===== src/rtl/ntt_stream_ctrl.sv =====
// AXIS-to-NTT-core sequencer: load 4*N_PER_PROC words, start, await finish, read back through a credit-checked output FIFO.
// Load path is 1 cycle; reads stall when in-flight + buffered words would overflow the FIFO; tlast framing check under NTT_STREAM_TLAST_CHECK_EN.
module ntt_stream_ctrl #(
    parameter int N_PER_PROC = 256,
    parameter int FIFO_DEPTH = 16
) (
    input  logic        clk,
    input  logic        rst_b,
    input  logic [31:0] s_axis_tdata,
    input  logic        s_axis_tvalid,
    output logic        s_axis_tready,
    input  logic        s_axis_tlast,
    output logic [31:0] m_axis_tdata,
    output logic        m_axis_tvalid,
    input  logic        m_axis_tready,
    output logic        m_axis_tlast,
    output logic [31:0] core_din,
    output logic [1:0]  core_din_num,
    output logic        core_din_valid,
    output logic        core_start,
    input  logic        core_finish,
    output logic [1:0]  core_rd_num,
    output logic        core_rd_valid,
    input  logic [31:0] core_dout,
    input  logic        core_dout_valid,
    output logic        core_rst_b,
    output logic        busy,
    output logic        err
);
    localparam int TOTAL = 4 * N_PER_PROC;
    localparam int CW    = $clog2(TOTAL) + 1;
    localparam int AW    = $clog2(FIFO_DEPTH);
    localparam int FW    = AW + 1;
    localparam logic [CW-1:0] LAST_IDX = CW'(TOTAL - 1);
    localparam logic [CW-1:0] TOTAL_C  = CW'(TOTAL);
    localparam logic [FW-1:0] DEPTH_C  = FW'(FIFO_DEPTH);

    typedef enum logic [2:0] {IDLE, LOAD, START, WAIT, UNLOAD, DRAIN, CLR} state_t;

    state_t          state, state_nxt;
    logic [CW-1:0]   ld_cnt, rd_cnt, out_cnt;
    logic [FW-1:0]   outstanding, fifo_count;
    logic [AW-1:0]   wr_ptr, rd_ptr;
    logic [31:0]     fifo_mem [FIFO_DEPTH];
    logic            ld_hs, rd_req, credit_ok, push, pop, clr_pulse;

    assign s_axis_tready = (state == LOAD);
    assign ld_hs         = (state == LOAD) && s_axis_tvalid;
    // Every word requested but not yet popped already owns a FIFO slot.
    assign credit_ok     = ({1'b0, outstanding} + {1'b0, fifo_count}) < {1'b0, DEPTH_C};

    assign pop  = m_axis_tready && (fifo_count != '0);
    assign push = core_dout_valid && ((fifo_count != DEPTH_C) || pop);

    assign m_axis_tvalid = (fifo_count != '0);
    assign m_axis_tdata  = m_axis_tvalid ? fifo_mem[rd_ptr] : 32'd0;
    assign m_axis_tlast  = m_axis_tvalid && (out_cnt == LAST_IDX);

    assign core_rd_valid = rd_req;
    assign core_rd_num   = rd_cnt[CW-2 -: 2];
    assign core_rst_b    = rst_b & ~clr_pulse;
    assign busy          = (state != IDLE);

    always_comb begin
        state_nxt  = state;
        core_start = 1'b0;
        rd_req     = 1'b0;
        clr_pulse  = 1'b0;
        case (state)
            IDLE:   state_nxt = LOAD;
            LOAD:   if (ld_hs && (ld_cnt == LAST_IDX)) state_nxt = START;
            START: begin
                core_start = 1'b1;
                state_nxt  = WAIT;
            end
            WAIT:   if (core_finish) state_nxt = UNLOAD;
            UNLOAD: begin
                rd_req = credit_ok;
                if (credit_ok && (rd_cnt == LAST_IDX)) state_nxt = DRAIN;
            end
            DRAIN:  if (out_cnt == TOTAL_C) state_nxt = CLR;
            CLR: begin
                clr_pulse = 1'b1;
                state_nxt = IDLE;
            end
            default: state_nxt = IDLE;
        endcase
    end

    always_ff @(posedge clk) begin
        if (!rst_b) begin
            state          <= IDLE;
            ld_cnt         <= '0;
            rd_cnt         <= '0;
            out_cnt        <= '0;
            outstanding    <= '0;
            fifo_count     <= '0;
            wr_ptr         <= '0;
            rd_ptr         <= '0;
            core_din       <= 32'd0;
            core_din_num   <= 2'd0;
            core_din_valid <= 1'b0;
        end else begin
            state          <= state_nxt;
            core_din_valid <= ld_hs;
            if (ld_hs) begin
                core_din     <= s_axis_tdata;
                core_din_num <= ld_cnt[CW-2 -: 2];
            end
            if (state == CLR) begin
                ld_cnt  <= '0;
                rd_cnt  <= '0;
                out_cnt <= '0;
            end else begin
                if (ld_hs)  ld_cnt  <= ld_cnt + CW'(1);
                if (rd_req) rd_cnt  <= rd_cnt + CW'(1);
                if (pop)    out_cnt <= out_cnt + CW'(1);
            end
            case ({rd_req, core_dout_valid})
                2'b10:   outstanding <= outstanding + FW'(1);
                2'b01:   outstanding <= outstanding - FW'(1);
                default: outstanding <= outstanding;
            endcase
            case ({push, pop})
                2'b10:   fifo_count <= fifo_count + FW'(1);
                2'b01:   fifo_count <= fifo_count - FW'(1);
                default: fifo_count <= fifo_count;
            endcase
            if (push) wr_ptr <= wr_ptr + AW'(1);
            if (pop)  rd_ptr <= rd_ptr + AW'(1);
        end
    end

    always_ff @(posedge clk) begin
        if (push) fifo_mem[wr_ptr] <= core_dout;
    end

`ifdef NTT_STREAM_TLAST_CHECK_EN
    // Framing is advisory: loading still advances purely by count.
    always_ff @(posedge clk) begin
        if (!rst_b) begin
            err <= 1'b0;
        end else if (ld_hs && (s_axis_tlast != (ld_cnt == LAST_IDX))) begin
            err <= 1'b1;
        end
    end
`else
    logic tlast_unused;
    assign tlast_unused = s_axis_tlast;
    assign err          = 1'b0;
`endif

endmodule

===== config.mk =====
export PLATFORM = ihp-sg13g2
export DESIGN_NAME = ntt_stream_ctrl
export DESIGN_NICKNAME = d
export VERILOG_FILES = /design/src/rtl/ntt_stream_ctrl.sv
export SDC_FILE = /design/constraint.sdc
export NUM_CORES = 1
export LEC_CHECK = 0
export ABC_AREA = 1
export BUFFER_PORTS_ARGS = -buffer_cell sg13g2_buf_2
export CORE_ASPECT_RATIO = 0.75
export CORE_MARGIN = 25
export CORE_UTILIZATION = 55
export DETAILED_ROUTE_END_ITERATION = 10
export GPL_TIMING_DRIVEN = 0
export PLACE_DENSITY_LB_ADDON = 0.1
export REMOVE_ABC_BUFFERS = 1
export SLEW_MARGIN = 20
export SYNTH_ARGS = -nofsm -noshare
export SYNTH_HDL_FRONTEND = slang
export SYNTH_SLANG_ARGS = --single-unit

===== constraint.sdc =====
create_clock -name clk -period 1.4 [get_ports clk]
set_input_delay 0.14 -clock clk [delete_from_list [all_inputs] [get_ports clk]]
set_output_delay 0.14 -clock clk [all_outputs]
set_load 0.01 [all_outputs]

==> impl_metrics.csv, run 1 <==
group,metric,value,unit
yosys,synth.distinct_cells,32,
critical_path,cp.buffers_inverters,10,
clock_network,clk_latency,0.34,ns
timing,drv_fanout,1,
critical_path,critPathMaxFanout,5,
global_routing,metal4_usage,1.33,%
timing,worst_slew_pin_slew,0.409,ns
routing,drtAntennaViolNets,0,
timing,fmax,462,MHz
global_routing,grt_pass1_vias,26900,
min_path,hold_path_class,"input port to flip-flop",
timing,final.setup_skew,0.0128,ns
floorplanning,die_x,406,um
floorplanning,core_area,94000,um^2
global_routing,grt_util_metal2,33.2,%
cells_and_area,layout.cells.non_filler,4634,
floorplanning,die-area,129000,um^2
cells_and_area,syn2layout_area_growth,50.7,%
power_and_ir_drop,leakage,1860,nW
timing,setup_ws,-0.764,ns
routing,drt_iter0_drc,3650,
floorplanning,io_pins,148,
cells_and_area,drive_above_1_share,25.2,%
critical_path,cp_common_cell,"buf_16",
yosys,syn_inst,3307,
routing,vias,32000,
timing,timing.max_slew.rel_slack,83.7,%
critical_path,worst_path_dominant_cell_family,"buffers and inverters",
routing,viasPerCell,6.91,
clock_network,htree_levels,4,
critical_path,cp-end-kind,"primary output",
critical_path,startpoint_type,"flip-flop",
global_routing,antenna_found_initial,0,
placed_design,place.gp.congestion,0.468,
clock_network,cts_made_buffers,93,
critical_path,critical_path_class,"flip-flop to primary output",
clock_network,cts_tree,"built",
timing,finalSetupViolations,595,
power_and_ir_drop,powerDensity,645,nW/um^2
yosys,syn_avg_cell_area,15.8,um^2
floorplanning,well_tap_count,0,
clock_network,clock_sinks,605,
critical_path,cp.arrival,2.02,ns
placed_design,hpwl,92.9,mm
job,drv_cap,0,
yosys,synth_area,52200,um^2
floorplanning,rows,70,
timing,fin_setup_tns,-164.12,ns
clock_network,root_buffer,"buf_16",
routing,totalWireLength,179,mm
critical_path,required,1.26,ns
power_and_ir_drop,total_power,50.8,mW
yosys,synth-main-ff-cell,"dfrbpq_1",
yosys,ys_seq_area_share,56.7,%
timing,final-hold-violation-count,0,
cells_and_area,antenna_cells,0,
timing,drv_slew,0,
clock_network,clk_pin_slew,0.03,ns
routing,wl_per_cell,38.7,um
timing,fin_crit_sh,155,%
run_status,status,"finished with violations",
timing,rsz0062_at_grt,"yes",
routing,first_pass_iters,5,
global_routing,grt_pass1_wl,203,mm
floorplanning,die_y,317,um
cells_and_area,nets,4702,
critical_path,slowest_delay,0.20,ns
yosys,ys_ff_latch,605,
run_status,failed_checks,"fanout limit, setup timing",
critical_path,slowest_stage,"dfrbpq_2",
global_routing,grt_max_degree,17,
global_routing,track_usage,13.4,%
routing,drc,0,
global_routing,grtUsagemetal3,20.4,%
placed_design,pre_cts_ws,-1.31,ns
critical_path,crit_chain,"buf_8 > buf_16 > buf_16 > inv_16 > buf_16 > buf_16 > buf_16 > buf_16 > buf_8 > o21ai_1 > a21oi_1 > o21ai_1 > nand3_1 > a21oi_1 > buf_2",
global_routing,busiest_layer,"Metal2",
yosys,yosys_warnings,1,
placed_design,io_buffers,145,
clock_network,clock_path_buffers,3,
power_and_ir_drop,ir_worst_vdd,15100,uV
global_routing,gr-total-overflow,0,
cells_and_area,fill_cells,2641,
floorplanning,initial_core_util,55.6,%
timing,fin_crit,2.16,ns
placed_design,dp_cells,4196,
timing,holdWs,0.207,ns
==> area by class of cell <==
class / count / area (um^2) / area share [%]
multi-input cells: 2103 / 20000 / 25.4
clock buffers: 98 / 4420 / 5.62
tie cells: 606 / 4400 / 5.59
inverters: 303 / 1780 / 2.26
repair buffers: 919 / 18400 / 23.4
flip-flops and latches: 605 / 29700 / 37.7
==> layout by cell type (no fill, tap or decap), drive strengths merged, types with 3 or more instances in the layout <==
cell and n:
xnor2 7, nand2b 3, and2 16, nand4 9, nor2b 10, a221oi 10, buf 958, nand3 95
tiehi 605, a21oi 344, inv 303, nand2 582, nor2 76, nor3 43, a21o 96, dlygate4sd3 59
dfrbpq 605, nor4 3, o21ai 808
==> worst paths after layout <==
path	slack [ns]	cells after the start	to	start
worst min register to register	0.28	2	fifo_mem[8][22]	fifo_mem[8][22]
worst max register to register	-0.46	16	fifo_mem[3][20]	fifo_count[3]
worst max-delay path	-0.76	15	m_axis_tdata[11]	flip-flop
worst min-delay path	0.21	5	state[2]	s_axis_tvalid
==> worst min-delay path, cell delays in order <==
cell and delay, ns:
buf_2 0.07, nand4_1 0.06, a21oi_1 0.11, nand3_1 0.06, a21oi_1 0.06
==> state kept, by name, indices dropped and copies added (netlist names), named ones only <==
| name | count |
|---|---|
| wr_ptr | 4 |
| core_din_num | 2 |
| core_din_valid | 1 |
| rd_ptr | 4 |
| out_cnt | 11 |
| ld_cnt | 11 |
| core_din | 32 |
| fifo_mem | 512 |
| rd_cnt | 11 |
| fifo_count | 5 |
| state | 3 |
| outstanding | 5 |
==> metrics by stage <==
step	utilization (%)	instance area (um^2)
after floorplan	-	54200
after global placement	59.1	55500
after detailed placement	62.4	58700
after CTS	75.0	70500
after global routing	83.7	78700
final	83.7	78700
==> power by group <==
| group | total [mW] | switching [mW] | internal [mW] |
|---|---|---|---|
| sequential | 26.3 | 0.843 | 25.5 |
| combinational | 8.62 | 5.09 | 3.53 |
| clock | 15.8 | 5.70 | 10.1 |
==> what timing repair did <==
| item | in CTS | in global routing |
|---|---|---|
| pin swaps | 136 | 112 |
| resized for setup | 878 | 776 |
| hold endpoints to repair | 59 | 0 |
| setup buffers | 144 | 200 |
| endpoints found under the setup margin | 603 | 620 |
| hold buffers | 59 | 0 |
==> Yosys cell counts (11+ instances only) <==
| cell type | n | share of area (%) |
|---|---|---|
| a21o_1 | 96 | 2.3 |
| a21oi_1 | 343 | 6.0 |
| and2_1 | 16 | 0.28 |
| buf_1 | 192 | 2.7 |
| buf_2 | 90 | 1.6 |
| dfrbpq_1 | 605 | 57 |
| inv_1 | 295 | 3.1 |
| nand2_1 | 568 | 7.9 |
| nand2_2 | 14 | 0.29 |
| nand3_1 | 95 | 1.6 |
| nor2_1 | 65 | 0.90 |
| nor2_2 | 11 | 0.23 |
| nor3_1 | 41 | 0.71 |
| o21ai_1 | 808 | 14 |
==> logic make-up after synthesis <==
kind of cell              after synthesis  synth area share [%]
AOI/OAI and AO/OA                    1258                  22.6
and+or+nand+nor                       838                  12.5
DFF                                   605                  56.7
buffers and inverters                 597                  7.88
xor gates and xnor gates                7                 0.194
other                                   2                0.0278
==> metal layers <==
| metal | wire (um) | part of all wire (%) | vias up |
|---|---|---|---|
| Metal4 | 28700 | 16 | 138 |
| Metal3 | 67800 | 38 | 3142 |
| Metal2 | 82000 | 46 | 15200 |
| Metal1 | - | - | 13600 |
| Metal5 | 947 | 0.53 | - |
Note: power is estimated with default switching activity, not from simulation.
==> inputs of run 2 (changes only) <==
--- a/config.mk
+++ b/config.mk
@@ -9,7 +9,7 @@
 export BUFFER_PORTS_ARGS = -buffer_cell sg13g2_buf_2
 export CORE_ASPECT_RATIO = 0.75
 export CORE_MARGIN = 25
-export CORE_UTILIZATION = 55
+export CORE_UTILIZATION = 47
 export DETAILED_ROUTE_END_ITERATION = 10
 export GPL_TIMING_DRIVEN = 0
 export PLACE_DENSITY_LB_ADDON = 0.1
==> run 2 against run 1 <==
The flow still finishes with violations (fanout limit, setup timing). Clock skew barely moved. Combinational power shrank 18%. Non-clock buffer count decreased by 181. First-iteration DRC count down 55%. Power shrank 4.3%. Register-to-register slack improved by 0.10 ns. Fmax grew 12%. Global-route usage shrank 2.5 points. Sequential share of layout area is 4.5 points higher. Critical path depth is 5 lower. Flip-flop and latch count did not move. Critical path type unchanged.
==> impl_metrics.csv, run 2 (synthesized netlist as in run 1, its figures left out) <==
group,metric,value,unit
clock_network,clk_latency,0.34,ns
power_and_ir_drop,ir_worst_vdd,21600,uV
timing,worst_slew_pin_slew,0.420,ns
clock_network,clk_pin_slew,0.03,ns
critical_path,slowest_delay,0.35,ns
routing,vias,25800,
critical_path,cp_common_cell,"buf_8",
timing,fin_crit_sh,138,%
floorplanning,io_pins,148,
power_and_ir_drop,leakage,2940,nW
timing,drv_fanout,1,
critical_path,critPathMaxFanout,8,
timing,timing.max_slew.rel_slack,83.3,%
timing,final.setup_skew,0.0128,ns
critical_path,cp.buffers_inverters,5,
routing,wl_per_cell,29.2,um
cells_and_area,largest_reg_flops,512,
cells_and_area,nets,4521,
critical_path,critical_path_class,"flip-flop to primary output",
global_routing,gr-total-overflow,0,
run_status,status,"finished with violations",
critical_path,required,1.26,ns
run_status,failed_checks,"fanout limit, setup timing",
timing,drv_slew,0,
global_routing,track_usage,10.9,%
clock_network,root_buffer,"buf_16",
job,drv_cap,0,
timing,finalSetupViolations,485,
critical_path,cp-end-kind,"primary output",
floorplanning,die-area,147000,um^2
timing,setup_ws,-0.530,ns
clock_network,clock_path_buffers,3,
placed_design,io_buffers,145,
cells_and_area,drive_above_1_share,15.5,%
timing,fmax,518,MHz
cells_and_area,largestRegisters,"fifo_mem x512, core_din x32",
cells_and_area,antenna_cells,0,
placed_design,dp_cells,4195,
cells_and_area,syn2layout_area_growth,34.6,%
global_routing,antenna_found_initial,0,
timing,fin_setup_tns,-64.48,ns
timing,final-hold-violation-count,0,
cells_and_area,final_common_cell,"o21ai_1",
power_and_ir_drop,total_power,48.6,mW
cells_and_area,utilization,64.5,%
timing,rsz0062_at_grt,"yes",
cells_and_area,layout.cells.non_filler,4453,
floorplanning,die_y,339,um
power_and_ir_drop,powerDensity,691,nW/um^2
floorplanning,rows,75,
routing,drt_iter0_drc,1637,
clock_network,cts_made_buffers,93,
floorplanning,core_area,109000,um^2
floorplanning,well_tap_count,0,
cells_and_area,seq_area,29700,um^2
global_routing,grt_max_degree,17,
clock_network,cts_tree,"built",
cells_and_area,multi_input_area,18800,um^2
routing,totalWireLength,130,mm
timing,fin_crit,1.93,ns
critical_path,slowest_stage,"a221oi_1",
floorplanning,die_x,435,um
global_routing,grt_pass1_wl,187,mm
cells_and_area,fill_cells,5392,
routing,first_pass_iters,5,
critical_path,cp.arrival,1.79,ns
clock_network,clock_sinks,605,
routing,viasPerCell,5.80,
cells_and_area,largest-register,"fifo_mem",
routing,drc,0,
routing,drtAntennaViolNets,0,
critical_path,startpoint_type,"flip-flop",
placed_design,hpwl,92.9,mm
global_routing,grt_pass1_vias,25300,
critical_path,crit_chain,"buf_8 > buf_8 > buf_8 > buf_4 > a21oi_2 > o21ai_1 > nand3_1 > and2_1 > a221oi_1 > buf_2",
floorplanning,initial_core_util,47.9,%
clock_network,htree_levels,4,
placed_design,place.gp.congestion,0.466,
critical_path,worst_path_dominant_cell_family,"buffers and inverters",
min_path,hold_path_class,"input port to flip-flop",
cells_and_area,final_cell_mix,"o21ai_1 (808), tiehi (605), dfrbpq_1 (591)",
## run 2: area by class of cell
| class | count | area share, % |
|---|---|---|
| repair buffers | 738 | 16.0 |
| flip-flops and latches | 605 | 42.2 |
| inverters | 303 | 2.52 |
| clock buffers | 98 | 6.29 |
| multi-input cells | 2103 | 26.7 |
| tie cells | 606 | 6.26 |
## run 2: through the flow
stage	instance area [um^2]	hold WS, ns	setup slack, ns
floorplan	54200	0.226	-4.76
global placement	55500	0.273	-11.71
detailed placement	58700	0.277	-1.39
CTS	68400	0.00530	-0.528
global route	70300	0.0131	-0.632
finish	70300	0.0501	-0.530
## run 2: routing by layer
layer   part of all wire [%]  up-vias  track usage [%]  wire length [um]
Metal2                    50    11900             25.2             65200
Metal4                   4.8       14            0.426              6280
Metal3                    45      734             18.6             58600
Metal5                 0.077        -                0               100
Metal1                     -    13200                -                 -
## run 2: power breakdown
group	internal (mW)	total [mW]	switching (mW)
sequential	25.5	26.1	0.585
clock	10.1	15.4	5.30
combinational	3.01	7.10	4.09
total	38.6	48.6	9.97
## run 2: worst paths after layout
check,startpoint,endpoint,slack [ns],depth (start not counted)
setup / recovery,flip-flop,m_axis_tdata[2],-0.53,10
hold / removal,s_axis_tdata[1],core_din[1],0.05,3
setup reg to reg,fifo_count[3],fifo_mem[14][22],-0.36,10
hold reg to reg,fifo_mem[7][11],fifo_mem[7][11],0.28,2
## run 2: timing repair
item | CTS | global route
hold endpoints to repair | 59 | 0
gates resized for setup | 654 | 228
setup buffers | 63 | 53
pin swaps | 114 | 88
hold buffers | 59 | 0
setup endpoints to repair | 613 | 600
## run 2: worst min-delay path: cells and delay by family
kind	cells	cell delay, ns
compound gates	2	0.12
buf+inv	1	0.06
==> inputs of run 3 (changes only) <==
--- a/config.mk
+++ b/config.mk
@@ -7,12 +7,14 @@
 export LEC_CHECK = 0
 export ABC_AREA = 1
 export BUFFER_PORTS_ARGS = -buffer_cell sg13g2_buf_2
+export CELL_PAD_IN_SITES_DETAIL_PLACEMENT = 0
+export CELL_PAD_IN_SITES_GLOBAL_PLACEMENT = 1
 export CORE_ASPECT_RATIO = 0.75
 export CORE_MARGIN = 25
-export CORE_UTILIZATION = 47
+export CORE_UTILIZATION = 44
 export DETAILED_ROUTE_END_ITERATION = 10
 export GPL_TIMING_DRIVEN = 0
-export PLACE_DENSITY_LB_ADDON = 0.1
+export PLACE_DENSITY = 0.78
 export REMOVE_ABC_BUFFERS = 1
 export SLEW_MARGIN = 20
 export SYNTH_ARGS = -nofsm -noshare
==> run 3 against run 2 <==
The run still ends with fanout limit, setup timing unresolved. Flip-flop and latch count unchanged. Register-to-register slack worse by 0.09 ns. Combinational power up 22%. Die area up 5.9%. Largest power group unchanged. Sequential power about the same. Sequential share of layout area down 4.9 points. Count of clock-buffer cells in the layout unchanged. Final cell count up 5.6%. Critical endpoint unchanged. Fmax down 1.9%. Final area up 13%. Critical path depth down 1.
==> impl_metrics.csv, run 3 (synthesized netlist as in run 1, its figures left out) <==
group,metric,value,unit
run_status,status,"finished with violations",
run_status,failed_checks,"fanout limit, setup timing",
cells_and_area,largestRegisters,"fifo_mem x512, core_din x32",
job,drv_cap,0,
clock_network,htree_levels,4,
floorplanning,rows,78,
critical_path,critical_path_class,"flip-flop to primary output",
cells_and_area,utilization,67.9,%
cells_and_area,multi_input_area,20000,um^2
min_path,hold_path_class,"input port to flip-flop",
timing,fmax,508,MHz
power_and_ir_drop,leakage,3150,nW
clock_network,clock_path_buffers,3,
routing,totalWireLength,151,mm
routing,drc,0,
timing,fin_crit_sh,140,%
clock_network,clock_sinks,605,
critical_path,cp.arrival,1.83,ns
critical_path,cp.buffers_inverters,4,
placed_design,io_buffers,145,
critical_path,slowest_stage,"a221oi_1",
timing,setup_ws,-0.567,ns
routing,drt_iter0_drc,2182,
critical_path,slowest_delay,0.33,ns
global_routing,antenna_found_initial,0,
floorplanning,die_y,348,um
placed_design,pre_cts_ws,-1.54,ns
cells_and_area,final_common_cell,"o21ai_1",
global_routing,grt_pass1_wl,192,mm
critical_path,cp-end-kind,"primary output",
power_and_ir_drop,ir_worst_vdd,20200,uV
cells_and_area,antenna_cells,0,
cells_and_area,layout.cells.non_filler,4702,
routing,vias,28500,
global_routing,gr-total-overflow,0,
timing,worst_slew_pin_slew,0.363,ns
clock_network,clk_latency,0.34,ns
cells_and_area,largest_reg_flops,512,
clock_network,clk_pin_slew,0.03,ns
global_routing,grt_max_degree,17,
routing,viasPerCell,6.07,
global_routing,grt_pass1_vias,25800,
timing,drv_slew,0,
critical_path,cp_common_cell,"buf_4",
floorplanning,die_x,448,um
timing,finalSetupViolations,585,
floorplanning,io_pins,148,
cells_and_area,seq_area,29700,um^2
timing,timing.max_slew.rel_slack,85.5,%
placed_design,dp_cells,4197,
global_routing,track_usage,10.6,%
power_and_ir_drop,total_power,50.4,mW
clock_network,cts_made_buffers,93,
critical_path,required,1.26,ns
power_and_ir_drop,powerDensity,633,nW/um^2
floorplanning,well_tap_count,0,
placed_design,place.gp.congestion,0.465,
timing,holdWs,0.141,ns
cells_and_area,syn2layout_area_growth,52.3,%
clock_network,cts_tree,"built",
routing,first_pass_iters,6,
timing,final.setup_skew,0.0103,ns
critical_path,crit_chain,"buf_8 > buf_4 > buf_4 > a21oi_1 > o21ai_1 > nand3_1 > and2_1 > a221oi_1 > buf_2",
critical_path,worst_path_dominant_cell_family,"buffers and inverters",
cells_and_area,final_cell_mix,"o21ai_1 (808), tiehi (605), dfrbpq_1 (592)",
timing,rsz0062_at_grt,"yes",
floorplanning,die-area,156000,um^2
clock_network,root_buffer,"buf_16",
timing,drv_fanout,1,
critical_path,startpoint_type,"flip-flop",
cells_and_area,fill_cells,5061,
routing,wl_per_cell,32.1,um
placed_design,hpwl,92.0,mm
timing,fin_crit,1.97,ns
floorplanning,initial_core_util,44.6,%
routing,drtAntennaViolNets,0,
cells_and_area,drive_above_1_share,25.1,%
cells_and_area,largest-register,"fifo_mem",
floorplanning,core_area,117000,um^2
timing,final-hold-violation-count,0,
cells_and_area,nets,4770,
critical_path,critPathMaxFanout,8,
==> run 3: metrics by stage <==
stage	cell area, um^2	setup TNS, ns
after global placement	55500	-1439.33
after detailed placement	58700	-287.54
after CTS	70700	-32.68
final	79600	-115.19
after floorplan	54200	-469.46
after global routing	79600	-174.82
==> run 3: worst min-delay path, stage by stage <==
cell	delay, ns
buf_2	0.06
o21ai_1	0.08
a21oi_2	0.08
a221oi_1	0.08
==> run 3: area by class of cell <==
class                   count  share of cell area, %
clock buffers              98                   5.56
repair buffers            987                   24.3
multi-input cells        2103                   25.1
flip-flops and latches    605                   37.3
tie cells                 606                   5.53
inverters                 303                   2.26
==> run 3: report_power, final <==
group	internal [mW]	switching, mW	total (mW)
Clock	10.1	5.42	15.5
Sequential	25.5	0.697	26.2
Combinational	4.00	4.65	8.65
Total	39.6	10.8	50.4
==> run 3: path summary, 6_finish.rpt <==
kind | to | slack, ns | depth (start not counted) | from
max reg2reg | fifo_count[3] | -0.45 | 17 | fifo_count[0]
min reg2reg | core_din[31] | 0.28 | 2 | core_din[31]
min | state[0] | 0.14 | 4 | core_finish
max | m_axis_tdata[2] | -0.57 | 9 | flip-flop
==> run 3: routing by layer <==
metal   vias up  global-route usage (%)  part of all wire (%)  routed length, um
Metal5        -                       0                  0.13                192
Metal4       25                   0.433                   8.0              12200
Metal3     1399                    17.3                    42              62700
Metal2    13400                    25.4                    50              75900
Metal1    13700                       -                     -                  -
==> run 3: what timing repair did <==
action,4_1_cts,5_1_grt
setup buffers,213,222
pin swaps,120,166
hold endpoints to repair,60,0
setup endpoints to repair,594,574
hold buffers,60,0
resized for setup,873,868
